File: config.mk
export PLATFORM = asap7
export DESIGN_NAME = victim_fill_ctrl_flat
export DESIGN_NICKNAME = d
export VERILOG_FILES = /design/src/rtl/victim_fill_if.sv /design/src/rtl/victim_fill_ctrl.sv /design/src/flat_wrapper.sv
export SDC_FILE = /design/constraint.sdc
export NUM_CORES = 2
export LEC_CHECK = 0
export ABC_AREA = 1
export BUFFER_PORTS_ARGS = -buffer_cell BUFx3_ASAP7_75t_R
export CAP_MARGIN = 10
export CORE_MARGIN = 0.75
export CORE_UTILIZATION = 40
export CORNER = TC
export CTS_CLUSTER_SIZE = 25
export DETAILED_ROUTE_END_ITERATION = 16
export HOLD_SLACK_MARGIN = 15.0
export PLACE_DENSITY = 0.67
export SYNTH_ARGS = -nofsm -noshare
export SYNTH_HDL_FRONTEND = slang
export SYNTH_SLANG_ARGS = --single-unit
File: constraint.sdc
# times in ps, capacitances in fF
create_clock -name clk -period 550 [get_ports clk]
set_input_delay 82.5 -clock clk [delete_from_list [all_inputs] [get_ports clk]]
set_output_delay 82.5 -clock clk [all_outputs]
set_load 2 [all_outputs]
File: src/rtl/victim_fill_if.sv
// Eviction handshake, invalidate request and victim-store write bus between
// the L1/retrieval side and the victim fill controller.
interface victim_fill_if #(
  parameter int WAY_BITS = 3
);
  logic                evict_valid;
  logic                evict_ready;
  logic [43:0]         evict_tag;
  logic [5:0]          evict_index;
  logic [511:0]        evict_data;
  logic                inv_en;
  logic [WAY_BITS-1:0] inv_way;
  logic                vc_wr_en;
  logic [WAY_BITS-1:0] vc_wr_way;
  logic [43:0]         vc_wr_tag;
  logic [5:0]          vc_wr_index;
  logic [511:0]        vc_wr_data;

  modport master (
    output evict_valid, evict_tag, evict_index, evict_data, inv_en, inv_way,
    input  evict_ready, vc_wr_en, vc_wr_way, vc_wr_tag, vc_wr_index, vc_wr_data
  );

  modport slave (
    input  evict_valid, evict_tag, evict_index, evict_data, inv_en, inv_way,
    output evict_ready, vc_wr_en, vc_wr_way, vc_wr_tag, vc_wr_index, vc_wr_data
  );
endinterface

File: src/rtl/victim_fill_ctrl.sv
// Victim cache write side: buffers L1 evictions in a FIFO and installs each
// into a way chosen by duplicate match, then first free way, then round robin.
module victim_fill_ctrl #(
  parameter int NUM_WAYS = 8,
  parameter int WAY_BITS = 3,
  parameter int DEPTH    = 4,
  parameter int PTR_BITS = 2
) (
  input  logic                clk,
  input  logic                reset,
  victim_fill_if.slave        bus,
  output logic [NUM_WAYS-1:0] valid_vec,
  output logic [PTR_BITS:0]   fifo_count,
  output logic                busy
);
  localparam int KEY_W = 50;

  typedef enum logic [1:0] {IDLE, LOOKUP, WRITE} state_t;

  state_t              state_q;
  logic [43:0]         tag_mem  [DEPTH];
  logic [5:0]          idx_mem  [DEPTH];
  logic [511:0]        data_mem [DEPTH];
  logic [PTR_BITS-1:0] wr_ptr_q, rd_ptr_q;
  logic [PTR_BITS:0]   count_q;
  logic [KEY_W-1:0]    key_q [NUM_WAYS];
  logic [NUM_WAYS-1:0] valid_q, valid_d;
  logic [WAY_BITS-1:0] rr_q;
  logic                vc_wr_en_q;
  logic [WAY_BITS-1:0] vc_wr_way_q;
  logic [43:0]         vc_wr_tag_q;
  logic [5:0]          vc_wr_index_q;
  logic [511:0]        vc_wr_data_q;

  logic                push, pop;
  logic [KEY_W-1:0]    head_key;
  logic                hit, free;
  logic [WAY_BITS-1:0] hit_way, free_way, sel_way;

  assign bus.evict_ready = (count_q != (PTR_BITS+1)'(DEPTH));
  assign push            = bus.evict_valid && bus.evict_ready;
  assign pop             = (state_q == WRITE);
  assign head_key        = {tag_mem[rd_ptr_q], idx_mem[rd_ptr_q]};

  // Descending scan leaves the lowest-numbered match/free way selected
  always_comb begin
    hit      = 1'b0;
    hit_way  = '0;
    free     = 1'b0;
    free_way = '0;
    for (int w = NUM_WAYS - 1; w >= 0; w--) begin
      if (valid_q[w] && (key_q[w] == head_key)) begin
        hit     = 1'b1;
        hit_way = WAY_BITS'(w);
      end
      if (!valid_q[w]) begin
        free     = 1'b1;
        free_way = WAY_BITS'(w);
      end
    end
    sel_way = hit ? hit_way : (free ? free_way : rr_q);
  end

  // The install set is applied after the invalidate so a same-way write wins
  always_comb begin
    valid_d = valid_q;
    if (bus.inv_en) valid_d[bus.inv_way] = 1'b0;
    if (pop)        valid_d[vc_wr_way_q] = 1'b1;
  end

  always_ff @(posedge clk) begin
    if (push) begin
      tag_mem[wr_ptr_q]  <= bus.evict_tag;
      idx_mem[wr_ptr_q]  <= bus.evict_index;
      data_mem[wr_ptr_q] <= bus.evict_data;
    end
  end

  always_ff @(posedge clk) begin
    if (reset) begin
      state_q       <= IDLE;
      wr_ptr_q      <= '0;
      rd_ptr_q      <= '0;
      count_q       <= '0;
      valid_q       <= '0;
      rr_q          <= '0;
      vc_wr_en_q    <= 1'b0;
      vc_wr_way_q   <= '0;
      vc_wr_tag_q   <= '0;
      vc_wr_index_q <= '0;
      vc_wr_data_q  <= '0;
      for (int w = 0; w < NUM_WAYS; w++) key_q[w] <= '0;
    end else begin
      valid_q <= valid_d;
      if (push) wr_ptr_q <= wr_ptr_q + PTR_BITS'(1);
      if (pop)  rd_ptr_q <= rd_ptr_q + PTR_BITS'(1);
      case ({push, pop})
        2'b10:   count_q <= count_q + (PTR_BITS+1)'(1);
        2'b01:   count_q <= count_q - (PTR_BITS+1)'(1);
        default: count_q <= count_q;
      endcase
      case (state_q)
        IDLE: begin
          if (count_q != '0) state_q <= LOOKUP;
        end
        LOOKUP: begin
          state_q       <= WRITE;
          vc_wr_en_q    <= 1'b1;
          vc_wr_way_q   <= sel_way;
          vc_wr_tag_q   <= tag_mem[rd_ptr_q];
          vc_wr_index_q <= idx_mem[rd_ptr_q];
          vc_wr_data_q  <= data_mem[rd_ptr_q];
          if (!hit && !free) rr_q <= rr_q + WAY_BITS'(1);
        end
        WRITE: begin
          state_q             <= IDLE;
          vc_wr_en_q          <= 1'b0;
          key_q[vc_wr_way_q]  <= {vc_wr_tag_q, vc_wr_index_q};
        end
        default: state_q <= IDLE;
      endcase
    end
  end

  assign bus.vc_wr_en    = vc_wr_en_q;
  assign bus.vc_wr_way   = vc_wr_way_q;
  assign bus.vc_wr_tag   = vc_wr_tag_q;
  assign bus.vc_wr_index = vc_wr_index_q;
  assign bus.vc_wr_data  = vc_wr_data_q;
  assign valid_vec       = valid_q;
  assign fifo_count      = count_q;
  assign busy            = (state_q != IDLE);
endmodule

File: src/flat_wrapper.sv
// flat-port wrapper written by rule: the top's interface ports become plain ports
module victim_fill_ctrl_flat 
#(
  parameter int NUM_WAYS = 8,
  parameter int WAY_BITS = 3,
  parameter int DEPTH    = 4,
  parameter int PTR_BITS = 2
)
  (clk, reset, valid_vec, fifo_count, busy, bus_evict_valid, bus_evict_tag, bus_evict_index, bus_evict_data, bus_inv_en, bus_inv_way, bus_evict_ready, bus_vc_wr_en, bus_vc_wr_way, bus_vc_wr_tag, bus_vc_wr_index, bus_vc_wr_data);
  victim_fill_if #(.WAY_BITS(WAY_BITS)) bus_i ();
  input  logic clk;
  input  logic reset;
  output logic [NUM_WAYS-1:0] valid_vec;
  output logic [PTR_BITS:0] fifo_count;
  output logic busy;
  input wire logic [$bits(bus_i.evict_valid)-1:0] bus_evict_valid;
  input wire logic [$bits(bus_i.evict_tag)-1:0] bus_evict_tag;
  input wire logic [$bits(bus_i.evict_index)-1:0] bus_evict_index;
  input wire logic [$bits(bus_i.evict_data)-1:0] bus_evict_data;
  input wire logic [$bits(bus_i.inv_en)-1:0] bus_inv_en;
  input wire logic [$bits(bus_i.inv_way)-1:0] bus_inv_way;
  output wire logic [$bits(bus_i.evict_ready)-1:0] bus_evict_ready;
  output wire logic [$bits(bus_i.vc_wr_en)-1:0] bus_vc_wr_en;
  output wire logic [$bits(bus_i.vc_wr_way)-1:0] bus_vc_wr_way;
  output wire logic [$bits(bus_i.vc_wr_tag)-1:0] bus_vc_wr_tag;
  output wire logic [$bits(bus_i.vc_wr_index)-1:0] bus_vc_wr_index;
  output wire logic [$bits(bus_i.vc_wr_data)-1:0] bus_vc_wr_data;
  assign bus_i.evict_valid = bus_evict_valid;
  assign bus_i.evict_tag = bus_evict_tag;
  assign bus_i.evict_index = bus_evict_index;
  assign bus_i.evict_data = bus_evict_data;
  assign bus_i.inv_en = bus_inv_en;
  assign bus_i.inv_way = bus_inv_way;
  assign bus_evict_ready = bus_i.evict_ready;
  assign bus_vc_wr_en = bus_i.vc_wr_en;
  assign bus_vc_wr_way = bus_i.vc_wr_way;
  assign bus_vc_wr_tag = bus_i.vc_wr_tag;
  assign bus_vc_wr_index = bus_i.vc_wr_index;
  assign bus_vc_wr_data = bus_i.vc_wr_data;
  victim_fill_ctrl #(.NUM_WAYS(NUM_WAYS), .WAY_BITS(WAY_BITS), .DEPTH(DEPTH), .PTR_BITS(PTR_BITS)) u_core (.clk(clk), .reset(reset), .bus(bus_i), .valid_vec(valid_vec), .fifo_count(fifo_count), .busy(busy));
endmodule
Word level (Yosys, flattened, before mapping)
Memories as Yosys holds them, arrays and structs flattened. A register that Yosys moved wholly into a read port is not among the register bits.
Cells that the tools add are included.
{ "totals": {"mem_count": 4, "input_bits": 569, "elab_cells": 119, "ram_bits": 2648, "register_bits": 74} }
{ "memory_table": {"columns": ["memory", "words", "word_bits", "rd", "rd_ports_with_merged_regs", "write_ports", "line", "rtl"], "rows": [
  ["u_core.data_mem", 4, 512, 1, 1, 1, "victim_fill_ctrl.sv:23", "logic [511:0] data_mem [DEPTH];"],
  ["u_core.key_q", 8, 50, 8, 0, 8, "victim_fill_ctrl.sv:26", "logic [KEY_W-1:0] key_q [NUM_WAYS];"],
  ["u_core.tag_mem", 4, 44, 1, 1, 1, "victim_fill_ctrl.sv:21", "logic [43:0] tag_mem [DEPTH];"],
  ["u_core.idx_mem", 4, 6, 1, 1, 1, "victim_fill_ctrl.sv:22", "logic [5:0] idx_mem [DEPTH];"]
]} }
{ "classes": {"addsub": 5, "n_eq_ne": 14, "n_reduce_logical": 21, "muxes": 58, "n_lt_le_gt_ge": 4, "bitwise_logic": 3} }
{ "ops": {"columns": ["op", "n"], "rows": [
  ["50-bit equality test", 8],
  ["3-bit two-way mux", 19],
  ["50-bit two-way mux", 1],
  ["50-bit OR reduction", 1],
  ["1-bit two-way mux", 26],
  ["8-bit two-way mux", 2],
  ["1-bit logical AND", 12],
  ["2-bit two-way mux", 5],
  ["8-bit AND", 1],
  ["3-bit by 4-bit < comparator with 1-bit output, second input constant", 2],
  ["8-bit NOT", 1],
  ["8-bit bitwise OR", 1],
  ["3-bit by 1-bit adder with 3-bit output, second input constant", 2],
  ["1-bit demux with 3-bit select", 2],
  ["3-bit by 1-bit greater-or-equal comparator with 1-bit output, second input constant", 2],
  ["3-bit one-hot mux with 2 select lines", 1],
  ["2-bit nonzero test", 3],
  ["2-bit by 1-bit adder with 2-bit output, second input constant", 2],
  ["2-bit by 1-bit equality test with 1-bit output, second input constant", 2],
  ["2-bit equality test, second input constant", 2],
  ["2-bit one-hot mux with 2 select lines", 1],
  ["3-bit != test, second input constant", 1],
  ["3-bit nonzero test", 1],
  ["3-bit by 1-bit subtractor with 3-bit output, second input constant", 1],
  ["other kinds (5)", 6]
]} }

Logic depth before layout (Yosys ltp)
{ "logic_depth": {"word_depth": 13, "mapped_depth": 21} }

Worst setup path after synthesis
Ideal clock, no wire load.
{ "synth_path": {"path_kind": "reg2reg", "start": "register with a tool-made name", "end": "register u_core.rr_q[1]", "n_path_buf": 3, "required_time_ps": 528.6, "stages_incl_launch_ff": 20, "setup_ps": 21.4, "t_arrival_ps": 406.4, "synth_period_minus_slack_ps": 427.8, "setup_slack_ps": 122.2, "cell_sequence": "DFFHQNx1 BUFx12f INVx8 BUFx12f BUFx12f NOR2x1 NOR2x2 NOR2x2 XOR2x1 NAND2x1 NOR2x1 NAND2x1 NOR2x1 NAND2x1 NOR2x2 NOR2x2 NAND2x2 NOR2x2 NAND3x1 AOI21x1"} }
{ "synth_lines": {"columns": ["item", "line", "rtl"], "rows": [
  ["end signal: assignment", "victim_fill_ctrl.sv:113", "if (!hit && !free) rr_q <= rr_q + WAY_BITS'(1);"],
  ["end: declaration", "victim_fill_ctrl.sv:28", "logic [WAY_BITS-1:0] rr_q;"]
]} }

==> results.tsv <==
stage	metric	value	unit
outcome	status	finished with violations	
outcome	violations	max-slew violations, negative setup slack	
clock_network	clock_latency	136	ps
placed_design	placed_cell_area	2210	um2
placed_design	port_buffers	1147	
clock_network	ctsHtreeMaxLevel	4	
setup_path	cp.required	659	ps
pwr	p_leak	2.25	uW
die	boundaryPins	1148	
die	die_y	74.3	um
detailed_routing	routedWlPerCell	2.98	um
detailed_routing	num_vias	164925	
clock_network	cts_buffer_depth	4	
setup_path	rrSetupSlack	-11	ps
pwr	power.share.switching	0.289	
die	rows	269	
pwr	power.density	10100	nW/um2
pwr	sequentialPowerShare	0.444	
detailed_routing	routed_via_density	7.76	
clock_network	path_clk_slew	17	ps
pwr	p_sw	7440	uW
grt	grt_pass1_wl	90100	um
run	drv_cap	0	
timing	post-route-period-util	1.02	
cells_and_area	antennaDiodeCount	0	
detailed_routing	dr.first_iter.drc_count	3281	
synth	synth_cell_types	35	
synth	ys_seq_area_frac	0.445	
placed_design	dpl.hpwl	43500	um
cells_and_area	fin_nets	20860	
pwr	p_int	18300	uW
timing	tightestPinTransition	411	ps
clock_network	numClockSinks	3236	
pwr	power	25700	uW
placed_design	place.gp.congestion	0.672	
timing	slew_headroom	-0.286	
detailed_routing	drt-total-wl	63200	um
cells_and_area	area_growth	20.6	%
synth	synth_cells	16411	
grt	grt_max_degree	309	
setup_path	startpoint_type	flip-flop	
timing	period_minus_slack	561	ps
clock_network	cts_buffers	181	
detailed_routing	dr.pass1.iters	4	
grt	grt_pass1_vias	144617	
clock_network	cts_tree	done	
timing	finalSetupViolations	5	
die	die_area	5520	um2
hold_path	min_path_type	input port to flip-flop	
die	start_util	0.401	
synth	syn-cell-area	2120	um2
setup_path	path_max_fanout	35	
timing	hold_viol	0	
timing	timing.fmax	1780	MHz
detailed_routing	drcViolationCount	0	
die	core	5280	um2
pwr	ir_drop	5630	uV
synth	yosysWarnings	1	
synth	synthesis.nets	16980	
grt	grt.total_usage	0.131	
cells_and_area	drive_gt1_frac	0.325	
cells_and_area	final_area	2550	um2
pwr	p_comb_frac	0.302	
timing	final.setup_skew	16.4	ps
clock_network	root_buffer	BUFx16f	
setup_path	critPathArrivalTime	670	ps
timing	drv_slew	127	
timing	postLayoutSetupSlackWorst	-10.8	ps
grt	grt_overflow	0	
synth	synth_area_per_cell	0.129	um2
setup_path	critPathCaptureType	flip-flop	
detailed_routing	final_antenna_net_count	0	
synth	synth_seq_cells	3236	
die	die_x	74.3	um
setup_path	path_class	flip-flop to flip-flop	
pwr	p_clk_frac	0.254	
-- Yosys cell counts (all sizes together) --
cell type | count | area (um2)
AO21 | 4339 | 380
DFFHQN | 3236 | 944
NOR2 | 2915 | 260
INV | 1195 | 52.4
BUF | 1192 | 93.0
AOI21 | 695 | 81.1
OA21 | 611 | 62.4
AND2 | 546 | 47.8
NAND2 | 532 | 47.7
AO22 | 402 | 52.8
OAI21 | 302 | 35.2
AOI22 | 114 | 16.6
XOR2 | 111 | 17.9
OAI22 | 88 | 12.8
AND3 | 34 | 2.97
NAND3 | 26 | 4.17
NOR3 | 26 | 4.17
OR2 | 25 | 2.19
OR3 | 11 | 0.962
OA211 | 7 | 0.816
AND5 | 1 | 0.117
AO32 | 1 | 0.117
OR4 | 1 | 0.102
OR5 | 1 | 0.117
-- worst paths after layout --
path | startpoint | to | cells past startpoint
hold reg to reg | u_core.bus.vc_wr_data[377] | u_core.bus.vc_wr_data[377] | 2
setup / recovery | flip-flop | u_core.rr_q[1] | 20
setup reg to reg | flip-flop | u_core.rr_q[1] | 20
hold / removal | bus_evict_tag[5] | u_core.tag_mem[3][5] | 5
-- stage by stage --
| stage | setup TNS [ps] | setup WS (ps) | std cells | hold WS (ps) | utilization |
|---|---|---|---|---|---|
| floorplan | 0 | 122 | 16411 | 64.4 | - |
| global placement | 0 | 7.01 | 17695 | 65.9 | 0.419 |
| detailed placement | 0 | 6.33 | 17695 | 66.1 | 0.419 |
| CTS | 0 | 1.24 | 21172 | 15.0 | 0.482 |
| global route | -18.9 | -7.43 | 21246 | 31.2 | 0.484 |
| finish | -37.5 | -10.8 | 21246 | 39.5 | 0.484 |
-- power by group through the flow --
stage | Clock [uW] | Sequential, uW | Combinational [uW]
2_1_floorplan | 0 | 11500 | 5680
3_3_place_gp | 0 | 11600 | 6840
4_1_cts | 6540 | 11400 | 7650
3_5_place_dp | 0 | 11700 | 6870
6_report | 6530 | 11400 | 7780
5_1_grt | 6740 | 11500 | 8080
-- area by class of cell --
type,instances,area [um2]
timing repair buffer,4888,401
clock buffer,286,96.1
tap,809,23.6
inverter,1195,52.7
clock inverter,43,6.74
fill,25274,2730
sequential,3236,944
multi-input combinational,10789,1030
-- worst max-delay path: stages, from the launching register on --
cell,delay [ps]
DFFHQNx3,73
BUFx6f,27
INVx11,13
BUFx4f,44
NOR2x1,17
NOR2x2,28
NOR2x2,16
BUFx6f,22
BUFx3,28
NAND2x1,9
AND2x2,22
NAND2x1,10
NOR2x1,12
NAND2x1,12
NOR3x1,29
NAND2x1,24
NAND2x2,21
NOR2x2,19
NAND2x2,19
OAI21x1,14
AOI21x1,13
-- state kept, by name, summed over array words and instances (netlist names), 3 cells and up, named ones only --
name	count
u_core.data_mem	2048
u_core.bus.vc_wr_data	512
u_core.key_q	400
u_core.tag_mem	176
u_core.bus.vc_wr_tag	44
u_core.idx_mem	24
u_core.valid_vec	8
u_core.bus.vc_wr_index	6
u_core.bus.vc_wr_way	3
u_core.fifo_count	3
u_core.rr_q	3
-- metal layers --
metal | part of all wire | wire [um] | track usage
M2 | 0.36 | 22500 | 0.300
M7 | 0 | 0 | 0
M5 | 0.034 | 2170 | 0.0268
M4 | 0.12 | 7860 | 0.0404
M6 | 0.0019 | 119 | 0.00184
M3 | 0.48 | 30600 | 0.270
-- layout by cell type (no fill, tap or decap), drive strengths merged --
cell type | netlist | final
NAND3 | 26 | 26
AND5 | 1 | 1
AND2 | 546 | 546
OAI21 | 302 | 302
OR3 | 11 | 11
AO32 | 1 | 1
AND3 | 34 | 34
OA211 | 7 | 7
OA21 | 611 | 611
BUF | 1192 | 5174
OR4 | 1 | 1
NAND2 | 532 | 532
OAI22 | 88 | 88
DFFHQN | 3236 | 3236
XOR2 | 111 | 111
CKINVDC | 0 | 9
AO21 | 4339 | 4339
NOR2 | 2915 | 2916
AOI22 | 114 | 114
OR5 | 1 | 1
AOI21 | 695 | 695
INV | 1195 | 1229
NOR3 | 26 | 26
AO22 | 402 | 402
OR2 | 25 | 25
-- logic make-up after synthesis --
kind of cell           share of synthesized area
AO/OA/AOI/OAI                              0.303
XOR/XNOR                                 0.00846
buffers and inverters                     0.0686
flip-flops                                 0.445
AND/OR/NAND/NOR                            0.175
-- timing repair --
| item | in CTS | in global routing |
|---|---|---|
| gates resized for setup | 0 | 41 |
| hold buffers | 3148 | 0 |
| setup buffers | 0 | 63 |
| setup endpoints to repair | 0 | 6 |
| hold endpoints to repair | 2272 | 0 |
(Power assumes the default switching activity.)
